$ cat config.mk
export PLATFORM = ihp-sg13g2
export DESIGN_NAME = writeback
export DESIGN_NICKNAME = d
export VERILOG_FILES = /design/src/rtl/writeback.sv
export SDC_FILE = /design/constraint.sdc
export NUM_CORES = 1
export LEC_CHECK = 0
export CAP_MARGIN = 25
export CORE_MARGIN = 24
export CORE_UTILIZATION = 43
export DETAILED_ROUTE_END_ITERATION = 16
export DONT_BUFFER_PORTS = 1
export PLACE_DENSITY_LB_ADDON = 0.05
export SLEW_MARGIN = 20
export SYNTH_ARGS = -nofsm -noshare
export SYNTH_HDL_FRONTEND = slang
export SYNTH_SLANG_ARGS = --single-unit
$ cat constraint.sdc
create_clock -name clk -period 1.5 [get_ports clk]
set_clock_uncertainty 0.2 [all_clocks]
set_input_delay 0 -clock clk [delete_from_list [all_inputs] [get_ports clk]]
set_output_delay 0 -clock clk [all_outputs]
set_load 0.02 [all_outputs]
$ cat src/rtl/writeback.sv
// Writeback stage: selects ALU or load data, drives the register-file write port,
// waits for load data with a timeout and latches HALT. WB_RETIRE_CNT_EN adds retired_count.
module writeback #(
    parameter int DATA_W       = 32,
    parameter int REG_AW       = 3,
    parameter int LOAD_TIMEOUT = 255
) (
    input  logic              clk,
    input  logic              rst,
    input  logic              valid_in,
    input  logic [15:0]       inst_in,
    input  logic [DATA_W-1:0] alu_result,
    input  logic [REG_AW-1:0] write_reg_in,
    input  logic              write_en_in,
    input  logic              mem_read_in,
    input  logic              halt_in,
    input  logic [DATA_W-1:0] mem_rdata,
    input  logic              mem_rdata_valid,
    output logic [REG_AW-1:0] write_reg_out,
    output logic              write_en_out,
    output logic [DATA_W-1:0] write_data,
    output logic              stall_out,
    output logic              halt_out,
    output logic              load_err
`ifdef WB_RETIRE_CNT_EN
    ,
    output logic [31:0]       retired_count
`endif
);

    localparam int CNT_W = $clog2(LOAD_TIMEOUT + 1);
    localparam logic [CNT_W-1:0] CNT_LAST = CNT_W'(LOAD_TIMEOUT - 1);

    localparam logic [1:0] ACCEPT    = 2'd0;
    localparam logic [1:0] WAIT_LOAD = 2'd1;
    localparam logic [1:0] HALTED    = 2'd2;

    logic [1:0]        state;
    logic [CNT_W-1:0]  cnt;
    logic [REG_AW-1:0] lat_reg;
    logic              lat_en;

    // Instruction word is carried for trace only.
    logic unused_inst;
    assign unused_inst = ^inst_in;

    assign stall_out = (state != ACCEPT);

    always_ff @(posedge clk) begin
        if (!rst) begin
            state         <= ACCEPT;
            cnt           <= '0;
            lat_reg       <= '0;
            lat_en        <= 1'b0;
            write_reg_out <= '0;
            write_en_out  <= 1'b0;
            write_data    <= '0;
            halt_out      <= 1'b0;
            load_err      <= 1'b0;
        end else begin
            write_en_out <= 1'b0;
            load_err     <= 1'b0;
            case (state)
                ACCEPT: begin
                    if (valid_in) begin
                        if (halt_in) begin
                            halt_out <= 1'b1;
                            state    <= HALTED;
                        end else if (!mem_read_in) begin
                            write_en_out  <= write_en_in;
                            write_reg_out <= write_reg_in;
                            write_data    <= alu_result;
                        end else if (mem_rdata_valid) begin
                            write_en_out  <= write_en_in;
                            write_reg_out <= write_reg_in;
                            write_data    <= mem_rdata;
                        end else begin
                            lat_reg <= write_reg_in;
                            lat_en  <= write_en_in;
                            cnt     <= '0;
                            state   <= WAIT_LOAD;
                        end
                    end
                end
                WAIT_LOAD: begin
                    // Data in the final cycle still commits.
                    if (mem_rdata_valid) begin
                        write_en_out  <= lat_en;
                        write_reg_out <= lat_reg;
                        write_data    <= mem_rdata;
                        state         <= ACCEPT;
                    end else if (cnt == CNT_LAST) begin
                        load_err <= 1'b1;
                        state    <= ACCEPT;
                    end else begin
                        cnt <= cnt + 1'b1;
                    end
                end
                HALTED: begin
                    halt_out <= 1'b1;
                end
                default: state <= ACCEPT;
            endcase
        end
    end

`ifdef WB_RETIRE_CNT_EN
    logic retire;

    always_comb begin
        retire = 1'b0;
        case (state)
            ACCEPT:
                retire = valid_in &&
                         (halt_in || !mem_read_in || mem_rdata_valid);
            WAIT_LOAD:
                retire = mem_rdata_valid || (cnt == CNT_LAST);
            default: retire = 1'b0;
        endcase
    end

    always_ff @(posedge clk) begin
        if (!rst)
            retired_count <= '0;
        else if (retire)
            retired_count <= retired_count + 32'd1;
    end
`endif

endmodule

==> results of run 1 <==
routing by layer:
layer / share of wire / GRT usage / vias to the layer above
Metal5: 0.00039 / 0 / -
Metal4: 0.030 / 0 / 2
Metal3: 0.43 / 0.105 / 87
Metal2: 0.54 / 0.194 / 1452
Metal1: - / - / 1641
per-stage QoR:
step / setup slack [ps] / power (uW) / util
finish: 42.7 / 3040 / 0.623
floorplan: 199 / 2290 / -
global route: -27.4 / 3150 / 0.623
CTS: 0.0622 / 3010 / 0.604
detailed placement: 74.3 / 2310 / 0.466
global placement: 101 / 2310 / 0.466
synth_stat cells, types with 7 or more instances:
| library cell | number |
|---|---|
| nand2_1 | 7 |
| nand3_1 | 35 |
| and3_1 | 33 |
| and2_1 | 45 |
| or2_1 | 34 |
| a21oi_1 | 8 |
| inv_1 | 7 |
| buf_2 | 7 |
| buf_1 | 21 |
| nand3b_1 | 34 |
| mux2_1 | 10 |
| dfrbpq_1 | 52 |
| o21ai_1 | 43 |
cell families after synthesis:
family / count (synthesis) / share of synthesized area
other: 1 / 0.00123
AND/OR/NAND/NOR: 211 / 0.370
AO/OA/AOI/OAI: 56 / 0.0906
multiplexers: 10 / 0.0308
flip-flops: 52 / 0.433
buffers and inverters: 41 / 0.0746
worst max-delay path, stage by stage, from the launching register on:
cell	delay (ps)
dfrbpq_1	250
nor2b_1	150
and4_1	210
and4_1	180
dlygate4sd3_1	360
worst min path at each step:
stage / end / slack, ps / cells after the start
2_1_floorplan: write_en_out$_SDFF_PN0_ / -80 / 2
3_3_place_gp: write_data[28]$_SDFFE_PN0P_ / -70 / 1
3_5_place_dp: write_en_out$_SDFF_PN0_ / -80 / 1
4_1_cts: cnt[0]$_SDFFE_PN0P_ / -260 / 2
5_1_grt: write_en_out$_SDFF_PN0_ / 30 / 2
6_report: lat_en$_SDFFE_PN0P_ / 20 / 5
what timing repair did:
action | 4_1_cts | 5_1_grt
endpoints found under the setup margin | 0 | 22
hold buffers | 102 | 10
gates resized for setup | 0 | 5
setup buffers | 0 | 2
hold endpoints to repair | 52 | 37
area by class of cell:
cell class | instances | area (um2) | area share
repair buffers | 151 | 2220 | 0.269
clock inverters | 4 | 21.8 | 0.00264
multi-input cells | 277 | 2900 | 0.352
tie cells | 52 | 377 | 0.0458
clock buffers | 9 | 131 | 0.0158
inverters | 8 | 49.0 | 0.00594
flip-flops and latches | 52 | 2550 | 0.309
power groups by stage:
stage	logic (uW)	clock network (uW)	registers [uW]
5_1_grt	502	606	2040
2_1_floorplan	248	0	2050
3_5_place_dp	239	0	2070
3_3_place_gp	238	0	2070
4_1_cts	408	565	2040
6_report	461	537	2040
==> results by group, run 1 <==
Critical path
  • WS Path Type: flop to flop
  • R2R depth: 4
  • R2r endpoint: load_err$_SDFF_PP0_
  • RR Startpoint: cnt[1]$_SDFFE_PN0P_
  • CP endpoint: load_err$_SDFF_PP0_
  • Max FO, Critical Path: 7
  • Worst EP required: 1420 ps
  • Crit start category: flop
  • CP endpoint kind: flop
  • Crit path launch: cnt[1]$_SDFFE_PN0P_
  • Setup slack, reg-to-reg: 40 ps
  • Worst path arrival time: 1380 ps

CTS
  • Total CTS buffers: 9
  • CTS tree: done
  • Root Driver: buf_4
  • Clock Latency Late Sink: 240 ps
  • Htree depth: 3
  • Clock-pin slew on the worst setup and hold paths: 60 ps
  • CTS Buffer Depth: 2
  • Clk sink count: 52

STA
  • Max-fanout violation count: 2
  • WHS: 20.2 ps
  • Tmin final: 1460 ps
  • Worst-margin pin slew: 288 ps
  • Pins Over Slew Limit: 0
  • Fmax: 686 MHz
  • Final period utilization: 0.972
  • Final Hold Fails: 0
  • Worst slew margin: 0.885
  • # setup viols final: 0
  • Fin Setup TNS: 0 ps

Route
  • Iteration count of the initial detailed-routing pass: 4
  • Detail Route Metal4 WL: 472 um
  • Initial drt markers: 235
  • Via-to-Cell Ratio: 5.75
  • WL Metal2: 8450 um
  • Routed Antenna Nets: 0
  • Remaining DRCs: 0
  • Drt wl/cell: 28.1 um
  • Metal3 WL: 6620 um
  • Routed vias: 3182
  • Routed WL: 15500 um

Global route
  • Initial antenna violation count: 0
  • First-pass GRT wire length: 21900 um
  • Vias in the first global route: 3169
  • Global route overflow: 0
  • Total GRT Usage: 0.0720
  • Largest net degree at the start of global routing: 69

Logic synthesis
  • Top cell type's share of synthesized area: 0.433
  • Synth Register Bits: 52
  • Leading area contributor after synthesis: dfrbpq_1
  • Cell Area, Synth: 5890 um2
  • Syn Area/Cell: 15.9 um2
  • Synth Instances: 371
  • Post-synth top flop: dfrbpq_1
  • Post-synthesis sequential area ratio: 0.433
  • YS warnings: 1
  • Top cells by area, synth: dfrbpq_1 43%, nand3b_1 7.3%, and3_1 7.1%
  • Distinct cells, synth: 29

Die
  • Total core area: 13200 um2
  • Chip width: 165 um
  • # Taps: 0
  • Starting Density: 0.445
  • Num rows: 30
  • Die area: 27200 um2
  • Chip height: 165 um
  • IO Count: 129

Power
  • Switching Fraction: 0.181
  • Pwr Density: 368 nW/um2
  • Clk pwr share: 0.177
  • VDD IR max: 5.41 mV
  • Switch Pwr: 549 uW
  • Leak: 0.377 uW
  • Reg power frac: 0.672
  • Int Power: 2490 uW
  • Gate power share: 0.152

Run status
  • Failing checks: max-fanout violations
  • Status: finished, violations left

Flow run
  • Max Cap Viol: 0

Placed design
  • Dpl cells: 419
  • Placer Congestion: 0.506
  • Dpl hpwl: 9620 um
  • Buffers added on ports: 0
  • DP Area: 6170 um2

Finish
  • Largest regs: write_data x32, cnt x8
  • Nets: 641
  • Design Area, Final: 8240 um2
  • Ant diodes: 0
  • Max reg flops: 32
  • Most common cell after layout, fill and taps aside: dlygate4sd3_1
  • Filler instances: 665
  • Layout cell share with drive strength beyond 1: 0.0524
  • Non-Filler Instances: 553
  • Reg with most FFs: write_data
  • Area Overhead vs Synth: 40.0%
  • Commonest cells after routing, fill and taps aside: 110 x dlygate4sd3_1, 52 x tiehi, 50 x dfrbpq_1, 45 x and2_1, 43 x o21ai_1

Worst hold path
  • Hold path startpoint: mem_rdata_valid
  • Type of the most critical hold path: input port to flop
No activity file was read; power rests on OpenSTA's default activity.
==> run 2, diff against run 1 <==
--- a/config.mk
+++ b/config.mk
@@ -7,10 +7,11 @@
 export LEC_CHECK = 0
 export CAP_MARGIN = 25
 export CORE_MARGIN = 24
-export CORE_UTILIZATION = 43
+export CORE_UTILIZATION = 51
 export DETAILED_ROUTE_END_ITERATION = 16
 export DONT_BUFFER_PORTS = 1
 export PLACE_DENSITY_LB_ADDON = 0.05
+export SETUP_SLACK_MARGIN = 0.02
 export SLEW_MARGIN = 20
 export SYNTH_ARGS = -nofsm -noshare
 export SYNTH_HDL_FRONTEND = slang
==> constraint.sdc (replaced) <==
create_clock -name clk -period 1.5 [get_ports clk]
set_clock_uncertainty 0.2 [all_clocks]
set_input_delay 0.3 -clock clk [delete_from_list [all_inputs] [get_ports clk]]
set_output_delay 0.3 -clock clk [all_outputs]
set_load 0.02 [all_outputs]
==> run 2 against run 1 <==
  * Register-to-register slack gained 100 ps
  * Critical path depth grew 3
  * Flip-flop and latch count is the same
  * Critical endpoint is now write_data[6]$_SDFFE_PN0P_
  * Sequential share of layout area grew 8.7 points
  * Sequential power is essentially flat
  * The run still ends with max-fanout violations unresolved
  * Maximum frequency grew 7.7%
  * Worst setup slack gained 100 ps
  * Worst hold slack lost 11 ps
  * Highest routed layer is now Metal4
  * Largest power group unchanged
==> results by group, run 2 (synthesized netlist as in run 1, its figures left out) <==
Run status
  • Status: finished, violations left
  • Failing checks: max-fanout violations

Critical path
  • Crit start category: flop
  • WS Path Type: flop to flop
  • Family with the most delay on the worst path: buffers and inverters
  • Crit-path cells: or2_1 -> a221oi_1 -> buf_2 -> buf_8 -> buf_2 -> or2_1 -> and3_1
  • CP bufs+invs: 3 (+2)
  • WP depth: 7 (+3)
  • R2r endpoint: write_data[6]$_SDFFE_PN0P_
  • RR Startpoint: state[0]$_SDFFE_PN0P_
  • Worst path arrival time: 1260 ps (-120 ps)
  • CP max stage delay: 210 ps (-150 ps)
  • Setup slack, reg-to-reg: 150 ps (+100 ps)
  • Worst EP required: 1400 ps (-20 ps)
  • Crit path launch: state[0]$_SDFFE_PN0P_
  • CP endpoint: write_data[6]$_SDFFE_PN0P_
  • Max FO, Critical Path: 7 (unchanged)
  • CP max-delay cell: dfrbpq_1
  • CP endpoint kind: flop
  • R2R depth: 7 (+3)

CTS
  • CTS Buffer Depth: 2 (unchanged)
  • Htree depth: 3 (unchanged)
  • Root Driver: buf_4
  • Clk sink count: 52 (unchanged)
  • Clock-pin slew on the worst setup and hold paths: 50 ps (about the same)
  • Clock Latency Late Sink: 230 ps (about the same)
  • Total CTS buffers: 9 (unchanged)
  • CTS tree: done

STA
  • Final period utilization: 0.902 (-0.0695)
  • Pins Over Slew Limit: 0 (unchanged)
  • RSZ-0062 raised after global routing: false
  • Max-fanout violation count: 2 (unchanged)
  • Worst slew margin: 0.812 (-0.0729)
  • Tmin final: 1350 ps (-104 ps)
  • # setup viols final: 0 (unchanged)
  • Fin Setup TNS: 0 ps (unchanged)
  • Worst-margin pin slew: 471 ps (+183 ps)
  • WHS: 9.63 ps (-10.5 ps)
  • Fmax: 739 MHz (+7.7%)
  • Final Hold Fails: 0 (unchanged)

Die
  • Total core area: 10900 um2 (-17%)
  • Die area: 24200 um2 (-11%)
  • Num rows: 27 (-10%)
  • Chip width: 155 um (-5.8%)
  • # Taps: 0 (unchanged)
  • IO Count: 129 (unchanged)
  • Starting Density: 0.539 (+0.0938)
  • Chip height: 155 um (-5.8%)

Route
  • Routed WL: 12600 um (-19%)
  • Remaining DRCs: 0 (unchanged)
  • Drt wl/cell: 28.6 um (+1.6%)
  • Routed vias: 2629 (-17%)
  • Initial drt markers: 134 (-43%)
  • Via-to-Cell Ratio: 5.98 (+3.8%)
  • Iteration count of the initial detailed-routing pass: 4 (unchanged)
  • Routed Antenna Nets: 0 (unchanged)

Finish
  • Ant diodes: 0 (unchanged)
  • Nets: 528 (-18%)
  • Commonest cells after routing, fill and taps aside: 52 x dfrbpq_1, 52 x tiehi, 45 x and2_1, 43 x o21ai_1, 35 x nand3_1
  • Reg with most FFs: write_data
  • Max reg flops: 32 (unchanged)
  • Largest regs: write_data x32, cnt x8
  • Layout cell share with drive strength beyond 1: 0.0523 (-0.000169)
  • Area Overhead vs Synth: 9.12%

Power
  • Clk pwr share: 0.187 (+0.010)
  • Switch Pwr: 492 uW (-10%)
  • Gate power share: 0.094 (-0.058)
  • Switching Fraction: 0.174 (-0.00724)
  • VDD IR max: 5.41 mV (about the same)
  • Leak: 0.309 uW (-18%)
  • Int Power: 2340 uW (-5.8%)
  • Reg power frac: 0.718 (+0.046)
  • Pwr Density: 441 nW/um2 (+20%)

Placed design
  • Placer Congestion: 0.553 (+9.3%)
  • Dpl hpwl: 9480 um (-1.4%)
  • Buffers added on ports: 0 (unchanged)

Global route
  • Vias in the first global route: 2712 (-14%)
  • Largest net degree at the start of global routing: 69 (unchanged)
  • Total GRT Usage: 0.0683 (-0.00374)
  • First-pass GRT wire length: 18600 um (-15%)
  • Initial antenna violation count: 0 (unchanged)
  • Global route overflow: 0 (unchanged)

Worst hold path
  • Type of the most critical hold path: input port to flop

Flow run
  • Max Cap Viol: 0 (unchanged)
-- run 2: per-layer routing --
layer / wire (um) / GRT usage / vias up / share of wire
Metal1: - / - / 1413 / -
Metal2: 6680 / 0.169 / 1166 / 0.53
Metal3: 5640 / 0.110 / 50 / 0.45
Metal4: 247 / 0 / 0 / 0.020
Metal5: 0 / 0 / - / 0
-- run 2: worst min-delay path by stage --
stage | startpoint | end | slack (ps) | cells after the start
finish | mem_rdata_valid | load_err$_SDFF_PP0_ | 10 | 2
global route | mem_rdata_valid | load_err$_SDFF_PP0_ | 20 | 2
CTS | rst | write_data[30]$_SDFFE_PN0P_ | -30 | 1
detailed placement | cnt[6]$_SDFFE_PN0P_ | cnt[6]$_SDFFE_PN0P_ | 100 | 2
global placement | cnt[6]$_SDFFE_PN0P_ | cnt[6]$_SDFFE_PN0P_ | 100 | 2
floorplan | cnt[6]$_SDFFE_PN0P_ | cnt[6]$_SDFFE_PN0P_ | 80 | 2
-- run 2: power groups by stage --
stage	Combinational, uW	Clock (uW)	Sequential [uW]
finish	267	531	2040
global route	299	604	2040
CTS	247	554	2040
detailed placement	239	0	2070
global placement	235	0	2070
floorplan	248	0	2050
-- run 2: area by class of cell --
type                       instances  area [um2]
clock buffer                       9         131
tie                               52         377
inverter                           8        49.0
fill                             606        4500
timing repair buffer              38         405
multi-input combinational        277        2900
sequential                        52        2550
clock inverter                     4        21.8
-- run 2: worst reg2reg max path: stages, from the launching register on --
cell and delay (ps):
dfrbpq_1 210, or2_1 120, a221oi_1 170, buf_2 140
buf_8 90, buf_2 100, or2_1 80, and3_1 120
-- run 2: stage by stage --
step                      instances  power, uW  utilization  cell area (um2)  setup WS (ps)
after floorplan                 422       2290            -             6260            123
after detailed placement        420       2310        0.564             6160           2.12
after global routing            440       2950        0.588             6430           21.0
final                           440       2830        0.588             6430            147
after global placement          420       2300        0.564             6160           18.0
after CTS                       436       2840        0.582             6360            103
-- run 2: what timing repair did --
item	CTS	global route
resized for setup	0	1
setup endpoints to repair	0	4
hold endpoints to repair	46	26
hold buffers	3	4
setup buffers	0	0
==> run 3, diff against run 2 <==
--- a/config.mk
+++ b/config.mk
@@ -10,6 +10,7 @@
 export CORE_UTILIZATION = 51
 export DETAILED_ROUTE_END_ITERATION = 16
 export DONT_BUFFER_PORTS = 1
+export GPL_TIMING_DRIVEN = 0
 export PLACE_DENSITY_LB_ADDON = 0.05
 export SETUP_SLACK_MARGIN = 0.02
 export SLEW_MARGIN = 20
==> run 3 against run 2 <==
  * Final cell count is 8.2% higher
  * Global-route usage is 1.3 points higher
  * Register-to-register slack worse by 60 ps
  * Die area stayed put
  * Worst setup slack worse by 57 ps
  * The run now ends clean
  * Clock power is 3% higher
  * Critical path type unchanged
  * Largest power group unchanged
==> results by group, run 3 (synthesized netlist as in run 1, its figures left out) <==
Die
  • Chip width: 155 um (unchanged)
  • Die area: 24200 um2 (unchanged)
  • Chip height: 155 um (unchanged)
  • IO Count: 129 (unchanged)
  • Total core area: 10900 um2 (unchanged)
  • Starting Density: 0.539 (unchanged)
  • Num rows: 27 (unchanged)
  • # Taps: 0 (unchanged)

Power
  • Pwr Density: 425 nW/um2 (-3.6%)
  • Int Power: 2380 uW (+1.7%)
  • Leak: 0.280 uW (-9.3%)
  • Switch Pwr: 553 uW (+12%)
  • Clk pwr share: 0.186 (about the same)
  • Power Total: 2930 uW (+3.5%)
  • Reg power frac: 0.693 (-0.025)
  • VDD IR max: 5.16 mV (-4.6%)
  • Gate power share: 0.120 (+0.026)
  • Switching Fraction: 0.188 (+0.0148)

Finish
  • Layout cell share with drive strength beyond 1: 0.0882 (+0.0360)
  • Design Area, Final: 6900 um2 (+7.4%)
  • Nets: 564 (+6.8%)
  • Most common cell after layout, fill and taps aside: tiehi
  • Reg with most FFs: write_data
  • Filler instances: 609 (+0.50%)
  • Area Overhead vs Synth: 17.2%
  • Commonest cells after routing, fill and taps aside: 52 x tiehi, 50 x dfrbpq_1, 45 x buf_1, 45 x and2_1, 43 x o21ai_1
  • Ant diodes: 0 (unchanged)
  • Largest regs: write_data x32, cnt x8
  • Final core occ: 0.632 (+0.0435)
  • Max reg flops: 32 (unchanged)

Route
  • Routed WL: 14600 um (+16%)
  • Routed vias: 2862 (+8.9%)
  • Via-to-Cell Ratio: 6.01 (+0.63%)
  • Iteration count of the initial detailed-routing pass: 5 (+1)
  • Routed Antenna Nets: 0 (unchanged)
  • Initial drt markers: 170 (+27%)
  • Remaining DRCs: 0 (unchanged)
  • Drt wl/cell: 30.8 um (+7.7%)

CTS
  • CTS Buffer Depth: 2 (unchanged)
  • CTS tree: done
  • Htree depth: 3 (unchanged)
  • Total CTS buffers: 9 (unchanged)
  • Root Driver: buf_4
  • Clock Latency Late Sink: 240 ps (about the same)
  • Clock-pin slew on the worst setup and hold paths: 60 ps (about the same)
  • Clk sink count: 52 (unchanged)

Critical path
  • WS Path Type: flop to flop
  • Worst EP required: 1420 ps (+20 ps)
  • Setup slack, reg-to-reg: 90 ps (-60 ps)
  • Crit start category: flop
  • Max FO, Critical Path: 8 (+1)
  • Worst path arrival time: 1330 ps (+70 ps)
  • CP endpoint kind: flop

Global route
  • Total GRT Usage: 0.0814 (+0.0132)
  • Initial antenna violation count: 0 (unchanged)
  • Vias in the first global route: 2910 (+7.3%)
  • Largest net degree at the start of global routing: 9 (-87%)
  • First-pass GRT wire length: 21500 um (+16%)
  • Global route overflow: 0 (unchanged)

Placed design
  • Placer Congestion: 0.553 (+0.11%)
  • Buffers added on ports: 0 (unchanged)
  • DP Area: 6490 um2 (+5.4%)
  • Dpl hpwl: 11800 um (+24%)

STA
  • Final period utilization: 0.940 (+0.0380)
  • # setup viols final: 0 (unchanged)
  • Worst slew margin: 0.871 (+0.0587)
  • Final Hold Fails: 0 (unchanged)
  • Worst-margin pin slew: 323 ps (-147 ps)
  • Fmax: 709 MHz (-4.0%)
  • Max-fanout violation count: 0 (-2)
  • RSZ-0062 raised after global routing: false
  • Tmin final: 1410 ps (+57.0 ps)
  • Pins Over Slew Limit: 0 (unchanged)

Flow run
  • Max Cap Viol: 0 (unchanged)

Run status
  • Status: complete, no violations

Worst hold path
  • Type of the most critical hold path: input port to flop
-- run 3: cell count changes in the layout (fill, tap and decap cells not counted) --
cell | previous run | this run
buf_16 | 0 | 4
buf_8 | 3 | 6
buf_2 | 9 | 10
dlygate4sd3_1 | 7 | 1
dfrbpq_1 | 52 | 50
buf_4 | 9 | 17
dfrbpq_2 | 0 | 2
nor2b_1 | 4 | 3
nor2b_2 | 0 | 1
buf_1 | 19 | 45
-- run 3: power groups by stage --
stage	clock network (uW)	registers (uW)	logic [uW]
floorplan	0	2050	248
global placement	0	2070	293
detailed placement	0	2070	316
CTS	564	2040	328
global route	618	2040	392
finish	547	2030	353
-- run 3: path summary, 6_finish.rpt --
path	startpoint	endpoint	cells after the start
max	state[0]$_SDFFE_PN0P_	write_data[15]$_SDFFE_PN0P_	8
min	halt_in	write_en_out$_SDFF_PN0_	3
max reg2reg	state[0]$_SDFFE_PN0P_	write_data[15]$_SDFFE_PN0P_	8
min reg2reg	cnt[6]$_SDFFE_PN0P_	cnt[6]$_SDFFE_PN0P_	2
-- run 3: what timing repair did --
item / 4_1_cts / 5_1_grt
gates resized for setup: 18 / 20
setup buffers: 3 / 5
endpoints found under the setup margin: 44 / 38
endpoints found under the hold margin: 1 / 0
hold buffers: 1 / 0
pin swaps: 2 / 9
-- run 3: routing by layer --
layer	wire, um	part of all wire	global-route usage
Metal5	0	0	0
Metal4	774	0.053	0.00133
Metal3	6140	0.42	0.121
Metal2	7720	0.53	0.215
-- run 3: per-stage QoR --
| stage | hold slack (ps) | setup slack, ps | setup TNS (ps) | std cells |
|---|---|---|---|---|
| after floorplan | 80.8 | 123 | 0 | 422 |
| after global routing | 36.7 | 10.3 | 0 | 476 |
| after CTS | 33.3 | 13.6 | 0 | 471 |
| after global placement | 96.8 | -56.9 | -1280 | 422 |
| after detailed placement | 104 | -641 | -20010 | 454 |
| final | 39.3 | 90.0 | 0 | 476 |
-- run 3: cell type report --
cell class,instances,area [um2],area share
Buffer,33,392,0.0568
Clock buffer,9,131,0.0189
Clock inverter,4,21.8,0.00315
Inverter,8,49.0,0.00710
Multi-Input combinational cell,277,2900,0.420
Sequential cell,52,2550,0.370
Tie cell,52,377,0.0547
Timing Repair Buffer,41,481,0.0697
-- run 3: critical path, cell delays in order (launching register included) --
cell and delay, ps:
dfrbpq_2 220, or2_1 110, a221oi_1 140, buf_2 120, buf_2 90, buf_2 90
buf_4 110, or2_1 80, and3_1 120
